--- config.mk ---
export PLATFORM = asap7
export DESIGN_NAME = bt_hdr_hec_sequencer
export DESIGN_NICKNAME = d
export VERILOG_FILES = /design/src/rtl/bt_hdr_hec_sequencer.sv
export SDC_FILE = /design/constraint.sdc
export NUM_CORES = 1
export LEC_CHECK = 0
export BUFFER_PORTS_ARGS = -buffer_cell BUFx2_ASAP7_75t_R
export CAP_MARGIN = 30
export CORE_MARGIN = 1
export CORE_UTILIZATION = 45
export CORNER = BC
export DETAILED_ROUTE_END_ITERATION = 8
export PLACE_DENSITY = 0.69
export SYNTH_ARGS = -nofsm -noshare
export SYNTH_HDL_FRONTEND = slang
export SYNTH_SLANG_ARGS = --single-unit
--- constraint.sdc ---
# times in ps, capacitances in fF
create_clock -name clk -period 420 [get_ports clk]
set_clock_uncertainty 5 [all_clocks]
set_input_delay 63 -clock clk [delete_from_list [all_inputs] [get_ports clk]]
set_output_delay 63 -clock clk [all_outputs]
set_load 2 [all_outputs]
--- src/rtl/bt_hdr_hec_sequencer.sv ---
`default_nettype none
// ============================================================================
// Module   : bt_hdr_hec_sequencer
// Purpose  : Bluetooth packet-header transmit controller. It latches a header
//            and UAP, seeds the external serial HEC-8 generator with the UAP,
//            feeds it the header bits, reads the HEC back, and emits the
//            header+HEC bit stream under a valid/ready handshake.
// Ports    : clk, reset (async, active-high)
//            start, header_in, uap        - request from the link controller
//            tx_ready / tx_valid, tx_bit,
//            tx_last                      - serial stream to the serializer
//            busy, done                   - sequence status
//            hec_clear, hec_valid,
//            hec_data, hec_uap, hec_value - HEC generator interface
//            hec_out                      - last captured HEC
// Options  : define HDR_FEC13_EN to send every bit three times (rate-1/3
//            repetition FEC, 54 transfers per header).
// Revision : 1.0 - initial release
// ============================================================================
module bt_hdr_hec_sequencer #(
  parameter int HDR_LEN = 10,
  parameter int HEC_LEN = 8
) (
  input  logic               clk,
  input  logic               reset,
  input  logic               start,
  input  logic [HDR_LEN-1:0] header_in,
  input  logic [7:0]         uap,
  input  logic               tx_ready,
  output logic               tx_valid,
  output logic               tx_bit,
  output logic               tx_last,
  output logic               busy,
  output logic               done,
  output logic               hec_clear,
  output logic               hec_valid,
  output logic               hec_data,
  output logic [7:0]         hec_uap,
  input  logic [HEC_LEN-1:0] hec_value,
  output logic [HEC_LEN-1:0] hec_out
);

  localparam int HI_W = $clog2(HDR_LEN);
  localparam int HC_W = $clog2(HEC_LEN);

  localparam logic [4:0]      C_HDR_LAST = 5'(HDR_LEN - 1);
  localparam logic [4:0]      C_HEC_LAST = 5'(HEC_LEN - 1);
  localparam logic [HC_W-1:0] C_HEC_MSB  = HC_W'(HEC_LEN - 1);

  localparam logic [2:0] S_IDLE = 3'd0;
  localparam logic [2:0] S_CLR  = 3'd1;
  localparam logic [2:0] S_HDR  = 3'd2;
  localparam logic [2:0] S_CAP  = 3'd3;
  localparam logic [2:0] S_PAR  = 3'd4;
  localparam logic [2:0] S_FIN  = 3'd5;

  logic [2:0]         state_q, state_d;
  logic [4:0]         cnt_q, cnt_d;
  logic [HDR_LEN-1:0] hdr_q;
  logic [7:0]         uap_q;
  logic [HEC_LEN-1:0] hec_q;

  logic               w_in_hdr;
  logic               w_in_par;
  logic               w_xfer;
  logic               w_rep_last;
  logic               w_hdr_bit;
  logic               w_hec_bit;
  logic [HC_W-1:0]    w_hec_idx;

  assign w_in_hdr  = (state_q == S_HDR);
  assign w_in_par  = (state_q == S_PAR);
  assign w_xfer    = (w_in_hdr | w_in_par) & tx_ready;
  assign w_hdr_bit = hdr_q[cnt_q[HI_W-1:0]];
  // HEC leaves MSB first: parity bit j maps to hec_q[HEC_LEN-1-j].
  assign w_hec_idx = C_HEC_MSB - cnt_q[HC_W-1:0];
  assign w_hec_bit = hec_q[w_hec_idx];

`ifdef HDR_FEC13_EN
  // Repetition counter: each bit is held for three accepted transfers and
  // the bit counter only advances on the third one.
  logic [1:0] rep_q, rep_d;

  assign w_rep_last = (rep_q == 2'd2);

  always_comb begin
    rep_d = rep_q;
    if (!(w_in_hdr | w_in_par)) begin
      rep_d = 2'd0;
    end else if (tx_ready) begin
      rep_d = w_rep_last ? 2'd0 : (rep_q + 2'd1);
    end
  end

  always_ff @(posedge clk or posedge reset) begin
    if (reset) begin
      rep_q <= 2'd0;
    end else begin
      rep_q <= rep_d;
    end
  end
`else
  assign w_rep_last = 1'b1;
`endif

  // Next-state logic; the bit counter restarts at 0 on every state entry.
  always_comb begin
    state_d = state_q;
    cnt_d   = cnt_q;
    case (state_q)
      S_IDLE: begin
        if (start) begin
          state_d = S_CLR;
          cnt_d   = 5'd0;
        end
      end
      S_CLR: begin
        state_d = S_HDR;
        cnt_d   = 5'd0;
      end
      S_HDR: begin
        if (w_xfer && w_rep_last) begin
          if (cnt_q == C_HDR_LAST) begin
            state_d = S_CAP;
            cnt_d   = 5'd0;
          end else begin
            cnt_d = cnt_q + 5'd1;
          end
        end
      end
      S_CAP: begin
        state_d = S_PAR;
        cnt_d   = 5'd0;
      end
      S_PAR: begin
        if (w_xfer && w_rep_last) begin
          if (cnt_q == C_HEC_LAST) begin
            state_d = S_FIN;
            cnt_d   = 5'd0;
          end else begin
            cnt_d = cnt_q + 5'd1;
          end
        end
      end
      S_FIN: begin
        state_d = S_IDLE;
        cnt_d   = 5'd0;
      end
      default: begin
        state_d = S_IDLE;
        cnt_d   = 5'd0;
      end
    endcase
  end

  always_ff @(posedge clk or posedge reset) begin
    if (reset) begin
      state_q <= S_IDLE;
      cnt_q   <= 5'd0;
      hdr_q   <= '0;
      uap_q   <= 8'd0;
      hec_q   <= '0;
    end else begin
      state_q <= state_d;
      cnt_q   <= cnt_d;
      if ((state_q == S_IDLE) && start) begin
        hdr_q <= header_in;
        uap_q <= uap;
      end
      // Generator has absorbed every header bit by the CAP cycle.
      if (state_q == S_CAP) begin
        hec_q <= hec_value;
      end
    end
  end

  // Outputs decode directly from registered state, so reset forces them low.
  always_comb begin
    tx_valid  = w_in_hdr | w_in_par;
    tx_bit    = 1'b0;
    tx_last   = 1'b0;
    hec_data  = 1'b0;
    hec_valid = 1'b0;
    if (w_in_hdr) begin
      tx_bit    = w_hdr_bit;
      hec_data  = w_hdr_bit;
      // Only one shift per header bit, on its final accepted transfer.
      hec_valid = tx_ready & w_rep_last;
    end
    if (w_in_par) begin
      tx_bit  = w_hec_bit;
      tx_last = (cnt_q == C_HEC_LAST) & w_rep_last;
    end
  end

  assign busy      = (state_q == S_CLR) | w_in_hdr | (state_q == S_CAP) | w_in_par;
  assign done      = (state_q == S_FIN);
  assign hec_clear = (state_q == S_CLR);
  assign hec_uap   = uap_q;
  assign hec_out   = hec_q;

endmodule
`default_nettype wire

==> flow_metrics.env, run 1 <==
export IMPL_synthTopCellsByArea="DFFASRHQNx1 (47%), OA21x2 (10%), NAND2x1 (9.9%)"
export IMPL_grt_pass1_wl_um=822
export IMPL_slew_headroom_pct=67.21
export IMPL_clkSinkCount=34
export IMPL_wl_um=482
export IMPL_n_antenna_cell=0
export IMPL_cp_arrival_ps=260
export IMPL_syn_to_final_growth_pct=24.97
export IMPL_grt_remaining_overflow=0
export IMPL_reg2reg_depth=4
export IMPL_post_cts_resized=0
export IMPL_cts_max_path_buffers=2
export IMPL_async_reset_ff_share_pct=100.0
export IMPL_critPathCaptureType="output pin"
export IMPL_holdBufCountCts=0
export IMPL_root_buffer="BUFx2"
export IMPL_cts_tree="done"
export IMPL_rsz0062_at_grt="no"
export IMPL_drive_gt1_share_pct=41.22
export IMPL_crit_reg2reg_launch="cnt_q[0]"
export IMPL_drv_cap=0
export IMPL_yosysWarnings=1
export IMPL_setup_tns_ps=0
export IMPL_avgViaCountPerCell=5.722
export IMPL_hpwlAfterDp_um=373.9
export IMPL_setup_viol=0
export IMPL_synth_cell_types=30
export IMPL_grt_max_degree=37
export IMPL_port_buffers=53
export IMPL_timing_rr_end="state_q[0]"
export IMPL_cpPeakStageDelay_ps=78
export IMPL_syn_cell_area_um2=27.27
export IMPL_critPathKind="flip-flop to output pin"
export IMPL_rrSetupSlack_ps=214
export IMPL_placement_rows=28
export IMPL_synth_simple_area_share_pct=22.89
export IMPL_synth_compound_area_share_pct=20.59
export IMPL_cp_slowest_cell="DFFASRHQNx1"
export IMPL_die_h_um=9.783
export IMPL_initialDrtViolationCount=19
export IMPL_ir_worst_vdd_mv=2.932
export IMPL_pin_count=54
export IMPL_synthFlopType="DFFASRHQNx1"
export IMPL_wire_per_inst_um=1.439
export IMPL_crit_chain="INVx1, OA211x2, AO21x1, AO21x1, AO21x2, BUFx2"
export IMPL_finalCritPeriodShare_pct=78.01
export IMPL_synth_top_area_share_pct=47.27
export IMPL_ys_seq_elements=34
export IMPL_htree_levels=2
export IMPL_finalMaxSlewViolations=0
export IMPL_clk_pin_slew_ps=24
export IMPL_postSynthAreaPerCell_um2=0.1391
export IMPL_synth_cells=196
export IMPL_dr_wl_m3_um=217
export IMPL_synth_fa_ha_area_share_pct=0
export IMPL_synth_top_cell_by_area="DFFASRHQNx1"
export IMPL_highest_layer="M5"
export IMPL_power_density_nw_per_um2=19480
export IMPL_hold_viol_final=0
export IMPL_nNetsFinal=309
export IMPL_ant_nets=0
export IMPL_status="finished clean"
export IMPL_cts_setup_buffers=0
export IMPL_vias=1917
export IMPL_ys_seq_area_share_pct=47.27
export IMPL_crit_path_start_kind="flip-flop"
export IMPL_crit_required_ps=352
export IMPL_crit_end="tx_bit"
export IMPL_wl_m4_um=45
export IMPL_post_synth_top_count_cell="DFFASRHQNx1"
export IMPL_clock_latency_ps=37
export IMPL_period_minus_slack_ps=327.6
export IMPL_critPathBufInv=2
export IMPL_initial_utilization_pct=46.70
export IMPL_crit_fanout=15
export IMPL_wl_m2_um=195
export IMPL_fp_dieW_um=9.783
export IMPL_cp_common_cell="AO21x1"
export IMPL_finalPower_mw=0.6638
export IMPL_synth_comb_area_leader="simple AND/OR/NAND/NOR gates"
export IMPL_synthTopCellsByCount="DFFASRHQNx1 (34), NAND2x1 (31), OA21x2 (28)"
export IMPL_route_detailed_drc=0
export IMPL_die_area_um2=95.71
export IMPL_cp_depth=6
export IMPL_p_leak_nw=16.57
export IMPL_crit_start="cnt_q[0]"
export IMPL_grt_use_total_pct=6.532
export IMPL_fmax_mhz=3052
export IMPL_worst_pin_slew_ps=104.9
export IMPL_gp_congestion=0.5721
export IMPL_cts_buffers_inserted=5
export IMPL_drt_pass1_iter_count=3
export IMPL_core_um2=58.38
export IMPL_holdCritStartpoint="uap[7]"
export IMPL_crit_family="compound AO/OA/AOI/OAI gates"
export IMPL_grt_pass1_vias=1857
export IMPL_synth_xor_area_share_pct=0.6417
export IMPL_min_path_type="primary input to flip-flop"
area by class of cell:
class	instances	area (um2)
Timing Repair Buffer	55	4.214
Clock inverter	1	0.07290
Inverter	27	1.210
Sequential cell	34	12.89
Tap cell	56	1.633
Clock buffer	6	0.5395
Tie cell	34	1.487
Multi-Input combinational cell	122	12.03
Fill cell	356	24.30
report_power, final:
group / switching (mW) / total, mW / internal, mW
sequential: 0.0556 / 0.253 / 0.197
combinational: 0.156 / 0.343 / 0.187
clock: 0.0402 / 0.0682 / 0.0280
total: 0.251 / 0.664 / 0.413
metal layers:
metal  vias up  track usage, %
M1         767               -
M2        1019           14.47
M3         101           11.85
M4          30           3.016
M5           0           2.969
M6           0               0
M7           -               0
cells by family (layout without fill, tap and decap cells):
| logic type | Yosys count | after routing |
|---|---|---|
| AO/OA/AOI/OAI | 52 | 52 |
| buffers and inverters | 39 | 89 |
| other | 1 | 34 |
| AND/OR/NAND/NOR | 69 | 69 |
| flip-flops | 34 | 34 |
| XOR/XNOR | 1 | 1 |
flip-flops by register name, indices dropped and copies added (netlist names):
signal and count:
cnt_q 5, hec_out 8, hec_uap 8, state_q 3, hdr_q 10
cell usage in the layout (no fill, tap or decap), types with 2 or more instances in the layout:
master,instances
BUFx2,58
DFFASRHQNx1,34
TIEHIx1,34
NAND2x1,31
OA21x2,28
INVx1,25
AND2x2,13
AO21x1,9
AND3x1,8
OR3x1,6
OA211x2,5
OR2x2,3
INVx2,2
AO221x1,2
OR4x1,2
OAI21x1,2
NOR2x1,2
metrics by stage:
stage | util (%) | cell area (um2) | hold WS, ps | instances | setup WS [ps]
6_report | 58.37 | 34.07 | 31.80 | 335 | 92.38
5_1_grt | 58.37 | 34.07 | 29.19 | 335 | 82.31
4_1_cts | 58.37 | 34.07 | 31.03 | 335 | 91.22
3_5_place_dp | 57.32 | 33.46 | 42.48 | 328 | 136.3
3_3_place_gp | 56.87 | 33.20 | 43.21 | 327 | 140.0
2_1_floorplan | - | 28.71 | 40.75 | 229 | 184.0
worst min-delay path by stage:
stage | end | depth (start not counted)
after detailed placement | hdr_q[2] | 2
after global routing | hec_out[0] | 2
after floorplan | hdr_q[9] | 2
after CTS | hec_out[0] | 2
after global placement | hec_out[3] | 2
final | hec_uap[7] | 2
(Power assumes the default switching activity.)
==> run 2: changes to the inputs <==
==> constraint.sdc (replaced) <==
# times in ps, capacitances in fF
create_clock -name clk -period 310 [get_ports clk]
set_clock_uncertainty 5 [all_clocks]
set_input_delay 46.5 -clock clk [delete_from_list [all_inputs] [get_ports clk]]
set_output_delay 46.5 -clock clk [all_outputs]
set_load 2 [all_outputs]
==> run 2 against run 1 <==
Against the previous run:
- cell count increased by 0.60%
- non-clock buffer count increased by 1
- total power increased by 40%
- clock-buffer cell count increased by 2
- combinational power increased by 38%
- critical path depth unchanged
- flip-flop and latch count unchanged
- register-to-register slack got worse by 110 ps
- worst setup slack got worse by 60 ps
- global-route usage about the same
- critical endpoint unchanged
- largest cell class unchanged
==> flow_metrics.env, run 2 (same netlist as run 1, synthesis figures left out) <==
export IMPL_grt_pass1_vias=1879
export IMPL_grt_use_total_pct=6.506
export IMPL_cp_arrival_ps=226
export IMPL_clkSinkCount=34
export IMPL_fmax_mhz=3605
export IMPL_wire_per_inst_um=1.466
export IMPL_final_common_cell="BUFx2"
export IMPL_fp_dieW_um=9.783
export IMPL_drt_pass1_iter_count=2
export IMPL_cts_setup_buffers=1
export IMPL_nNetsFinal=310
export IMPL_crit_fanout=12
export IMPL_syn_to_final_growth_pct=26.15
export IMPL_cts_buffers_inserted=5
export IMPL_hpwlAfterDp_um=378.1
export IMPL_setup_tns_ps=0
export IMPL_initial_utilization_pct=46.70
export IMPL_ir_worst_vdd_mv=4.574
export IMPL_wl_m2_um=201
export IMPL_avgViaCountPerCell=5.795
export IMPL_rsz0062_at_grt="no"
export IMPL_placement_rows=28
export IMPL_drive_gt1_share_pct=41.64
export IMPL_multi_input_area_um2=12.03
export IMPL_fillCellCount=346
export IMPL_crit_required_ps=259
export IMPL_worst_pin_slew_ps=104.9
export IMPL_initialDrtViolationCount=20
export IMPL_power_density_nw_per_um2=26980
export IMPL_setup_viol=0
export IMPL_largest_reg_flops=10
export IMPL_grt_pass1_wl_um=828
export IMPL_drv_cap=0
export IMPL_n_antenna_cell=0
export IMPL_crit_path_start_kind="flip-flop"
export IMPL_route_detailed_drc=0
export IMPL_vias=1953
export IMPL_whs_ps=14.90
export IMPL_p_leak_nw=16.90
export IMPL_regArea_um2=12.89
export IMPL_die_area_um2=95.71
export IMPL_holdBufCountCts=0
export IMPL_grt_max_degree=37
export IMPL_gp_congestion=0.5758
export IMPL_root_buffer="BUFx2"
export IMPL_hold_viol_final=0
export IMPL_port_buffers=53
export IMPL_period_minus_slack_ps=277.4
export IMPL_post_route_util_pct=58.92
export IMPL_min_path_type="primary input to flip-flop"
export IMPL_wl_m4_um=44
export IMPL_clock_latency_ps=37
export IMPL_core_um2=58.38
export IMPL_cts_tree="done"
export IMPL_dr_wl_m3_um=222
export IMPL_critPathCaptureType="output pin"
export IMPL_slew_headroom_pct=67.21
export IMPL_finalMaxSlewViolations=0
export IMPL_pin_count=54
export IMPL_status="finished clean"
export IMPL_finalCritPeriodShare_pct=89.48
export IMPL_dp_cells=328
export IMPL_cts_max_path_buffers=2
export IMPL_regMostFlops="hdr_q"
export IMPL_final_cell_mix="BUFx2 (59), DFFASRHQNx1 (34), TIEHIx1 (34), NAND2x1 (31), OA21x2 (28)"
export IMPL_grt_remaining_overflow=0
export IMPL_clk_pin_slew_ps=24
export IMPL_ant_nets=0
export IMPL_critPathKind="flip-flop to output pin"
export IMPL_stdcell_count=337
export IMPL_wl_um=494
export IMPL_post_cts_resized=0
export IMPL_die_h_um=9.783
export IMPL_htree_levels=2
## run 2: cell types whose count changed in the layout (fill, tap and decap cells not counted)
cell / change
INVx3: -1
BUFx12: +1
BUFx3: +1
BUFx2: +1
## run 2: critical path, cell delays in order (launching register included)
cell         delay (ps)
DFFASRHQNx1          74
INVx1                18
OA211x2              32
OA21x2               17
AO21x1               16
AO21x2               17
BUFx2                15
## run 2: area by class of cell
class	instances	area share [%]
Sequential cell	34	37.47
Multi-Input combinational cell	122	34.97
Timing Repair Buffer	56	12.51
Tap cell	56	4.748
Tie cell	34	4.324
Inverter	27	3.518
Clock buffer	8	2.459
## run 2: power by group
| group | internal [mW] | switching [mW] |
|---|---|---|
| Sequential | 0.267 | 0.0700 |
| Clock | 0.0619 | 0.0538 |
| Combinational | 0.256 | 0.219 |
## run 2: final timing paths
| kind | startpoint | cells past startpoint | slack, ps | to |
|---|---|---|---|---|
| max in group asynchronous | reset | 3 | 223 | state_q[1] |
| setup / recovery | cnt_q[1] | 6 | 33 | tx_bit |
| hold reg to reg | hdr_q[6] | 2 | 43 | hdr_q[6] |
| setup reg to reg | state_q[2] | 4 | 105 | hec_out[1] |
| min in group asynchronous | reset | 2 | 23 | hdr_q[1] |
| hold / removal | uap[6] | 2 | 15 | hec_uap[6] |
## run 2: per-layer routing
layer / global-route usage (%) / up-vias / part of all wire (%)
M1: - / 771 / -
M2: 14.75 / 1037 / 41
M3: 11.62 / 112 / 45
M4: 2.639 / 33 / 8.9
M5: 3.231 / 0 / 5.5
M6: 0 / 0 / 0
M7: 0 / - / 0
## run 2: through the flow
stage          worst slack, ps  power (mW)  instance area (um2)
5_1_grt                  23.40      0.9638                34.39
6_report                 32.63      0.9280                34.39
4_1_cts                  32.02      0.9337                34.39
2_1_floorplan            90.53      0.7347                28.71
3_5_place_dp             42.01      0.8160                33.46
3_3_place_gp             46.24      0.8132                33.20
==> run 3: changes to the inputs <==
--- a/config.mk
+++ b/config.mk
@@ -5,12 +5,14 @@
 export SDC_FILE = /design/constraint.sdc
 export NUM_CORES = 1
 export LEC_CHECK = 0
-export BUFFER_PORTS_ARGS = -buffer_cell BUFx2_ASAP7_75t_R
+export BUFFER_PORTS_ARGS = -buffer_cell BUFx4_ASAP7_75t_R
 export CAP_MARGIN = 30
 export CORE_MARGIN = 1
 export CORE_UTILIZATION = 45
 export CORNER = BC
+export CTS_CLUSTER_DIAMETER = 5
 export DETAILED_ROUTE_END_ITERATION = 8
+export MAX_ROUTING_LAYER = M5
 export PLACE_DENSITY = 0.69
 export SYNTH_ARGS = -nofsm -noshare
 export SYNTH_HDL_FRONTEND = slang
==> run 3 against run 2 <==
Against the previous run:
- flip-flop and latch count unchanged
- global-route usage up 1.8 points
- sequential share of layout area down 1.4 points
- register-to-register slack worse by 22 ps
- core utilization up 2.3 points
- hold slack better by 5.6 ps
- routed wire length down 1.4%
- sequential power about the same
- fmax down 0.72%
- critical path type unchanged
==> flow_metrics.env, run 3 (same netlist as run 1, synthesis figures left out) <==
export IMPL_grt_remaining_overflow=0
export IMPL_slew_headroom_pct=67.20
export IMPL_final_common_cell="BUFx4"
export IMPL_dr_wl_m3_um=213
export IMPL_critPathKind="flip-flop to output pin"
export IMPL_fin_area_um2=35.74
export IMPL_p_leak_nw=18.64
export IMPL_holdBufCountCts=0
export IMPL_fillCellCount=337
export IMPL_drt_pass1_iter_count=2
export IMPL_wl_m4_um=32
export IMPL_min_path_type="primary input to flip-flop"
export IMPL_ir_worst_vdd_mv=4.106
export IMPL_die_h_um=9.783
export IMPL_htree_levels=2
export IMPL_final_cell_mix="BUFx4 (53), DFFASRHQNx1 (34), TIEHIx1 (34), NAND2x1 (31), OA21x2 (28)"
export IMPL_crit_required_ps=259
export IMPL_drive_gt1_share_pct=41.43
export IMPL_power_density_nw_per_um2=26510
export IMPL_wl_m2_um=211
export IMPL_setup_tns_ps=0
export IMPL_crit_start="cnt_q[1]"
export IMPL_worst_pin_slew_ps=104.9
export IMPL_vias=1905
export IMPL_postPlaceCellArea_um2=35.12
export IMPL_post_cts_resized=0
export IMPL_clock_latency_ps=37
export IMPL_holdCritStartpoint="uap[7]"
export IMPL_regMostFlops="hdr_q"
export IMPL_grt_use_total_pct=8.300
export IMPL_syn_to_final_growth_pct=31.07
export IMPL_status="finished clean"
export IMPL_regArea_um2=12.89
export IMPL_finalCritPeriodShare_pct=90.12
export IMPL_fp_dieW_um=9.783
export IMPL_crit_reg2reg_launch="state_q[0]"
export IMPL_stdcell_count=336
export IMPL_cts_setup_buffers=0
export IMPL_ant_nets=0
export IMPL_period_minus_slack_ps=279.4
export IMPL_multi_input_area_um2=12.03
export IMPL_clk_pin_slew_ps=24
export IMPL_initialDrtViolationCount=15
export IMPL_drv_cap=0
export IMPL_grt_pass1_vias=1756
export IMPL_cts_tree="done"
export IMPL_hpwlAfterDp_um=389.4
export IMPL_placement_rows=28
export IMPL_grt_pass1_wl_um=790
export IMPL_grt_max_degree=24
export IMPL_dp_cells=329
export IMPL_critPathCaptureType="output pin"
export IMPL_route_detailed_drc=0
export IMPL_crit_fanout=12
export IMPL_crit_path_start_kind="flip-flop"
export IMPL_avgViaCountPerCell=5.670
export IMPL_fmax_mhz=3579
export IMPL_largest_reg_flops=10
export IMPL_n_antenna_cell=0
export IMPL_pin_count=54
export IMPL_highest_layer="M5"
export IMPL_gp_congestion=0.6245
export IMPL_setup_viol=0
export IMPL_root_buffer="BUFx2"
export IMPL_die_area_um2=95.71
export IMPL_clkSinkCount=34
export IMPL_rsz0062_at_grt="no"
export IMPL_cp_arrival_ps=228
export IMPL_initial_utilization_pct=46.70
export IMPL_cts_max_path_buffers=2
export IMPL_hold_viol_final=0
export IMPL_core_um2=58.38
export IMPL_wl_um=487
export IMPL_port_buffers=53
export IMPL_finalMaxSlewViolations=0
export IMPL_cts_buffers_inserted=5
export IMPL_nNetsFinal=310
export IMPL_wire_per_inst_um=1.449
==> run 3: cell types whose count changed in the layout (fill, tap and decap cells not counted), sizes merged <==
cell,delta
INV,+1
BUF,-2
==> run 3: routing by layer <==
| metal | GRT usage (%) | vias to the layer above |
|---|---|---|
| M4 | 2.178 | 34 |
| M6 | - | 0 |
| M2 | 15.32 | 1002 |
| M1 | - | 769 |
| M5 | 3.406 | 0 |
| M7 | - | - |
| M3 | 10.79 | 100 |
==> run 3: worst max-delay path: stages (launching register included) <==
cell         delay, ps
DFFASRHQNx1         73
INVx1               17
OA211x2             32
OA21x2              17
AO21x1              16
AO21x2              17
BUFx4               19
==> run 3: cell type report <==
class | count | area share, %
clock buffers | 6 | 1.510
clock inverters | 1 | 0.2040
repair buffers | 56 | 16.44
tie cells | 34 | 4.162
multi-input cells | 122 | 33.66
inverters | 27 | 3.386
flip-flops and latches | 34 | 36.07
well taps | 56 | 4.570
==> run 3: path summary, 6_finish.rpt <==
| check | end | slack [ps] | cells past startpoint |
|---|---|---|---|
| setup / recovery | tx_bit | 31 | 6 |
| hold / removal | hec_uap[7] | 20 | 2 |
| setup reg to reg | hec_uap[1] | 83 | 5 |
| hold reg to reg | hec_uap[0] | 43 | 2 |
| max in group asynchronous | state_q[1] | 207 | 3 |
| min in group asynchronous | hec_uap[3] | 28 | 2 |
==> run 3: through the flow <==
step	hold WS [ps]	power [mW]	setup slack (ps)	util [%]
CTS	19.79	0.9522	30.41	61.21
floorplan	40.75	0.7347	90.53	-
global route	17.59	0.9812	20.89	61.21
finish	20.50	0.9473	30.63	61.21
global placement	42.95	0.8588	77.06	59.77
detailed placement	43.14	0.8621	73.97	60.16
==> run 3: report_power, final <==
group | switching (mW) | internal [mW] | total, mW | leakage, nW
Combinational | 0.219 | 0.297 | 0.517 | 14.2
Sequential | 0.0712 | 0.267 | 0.338 | 4.05
Clock | 0.0546 | 0.0380 | 0.0925 | 0.419
Total | 0.345 | 0.602 | 0.947 | 18.6
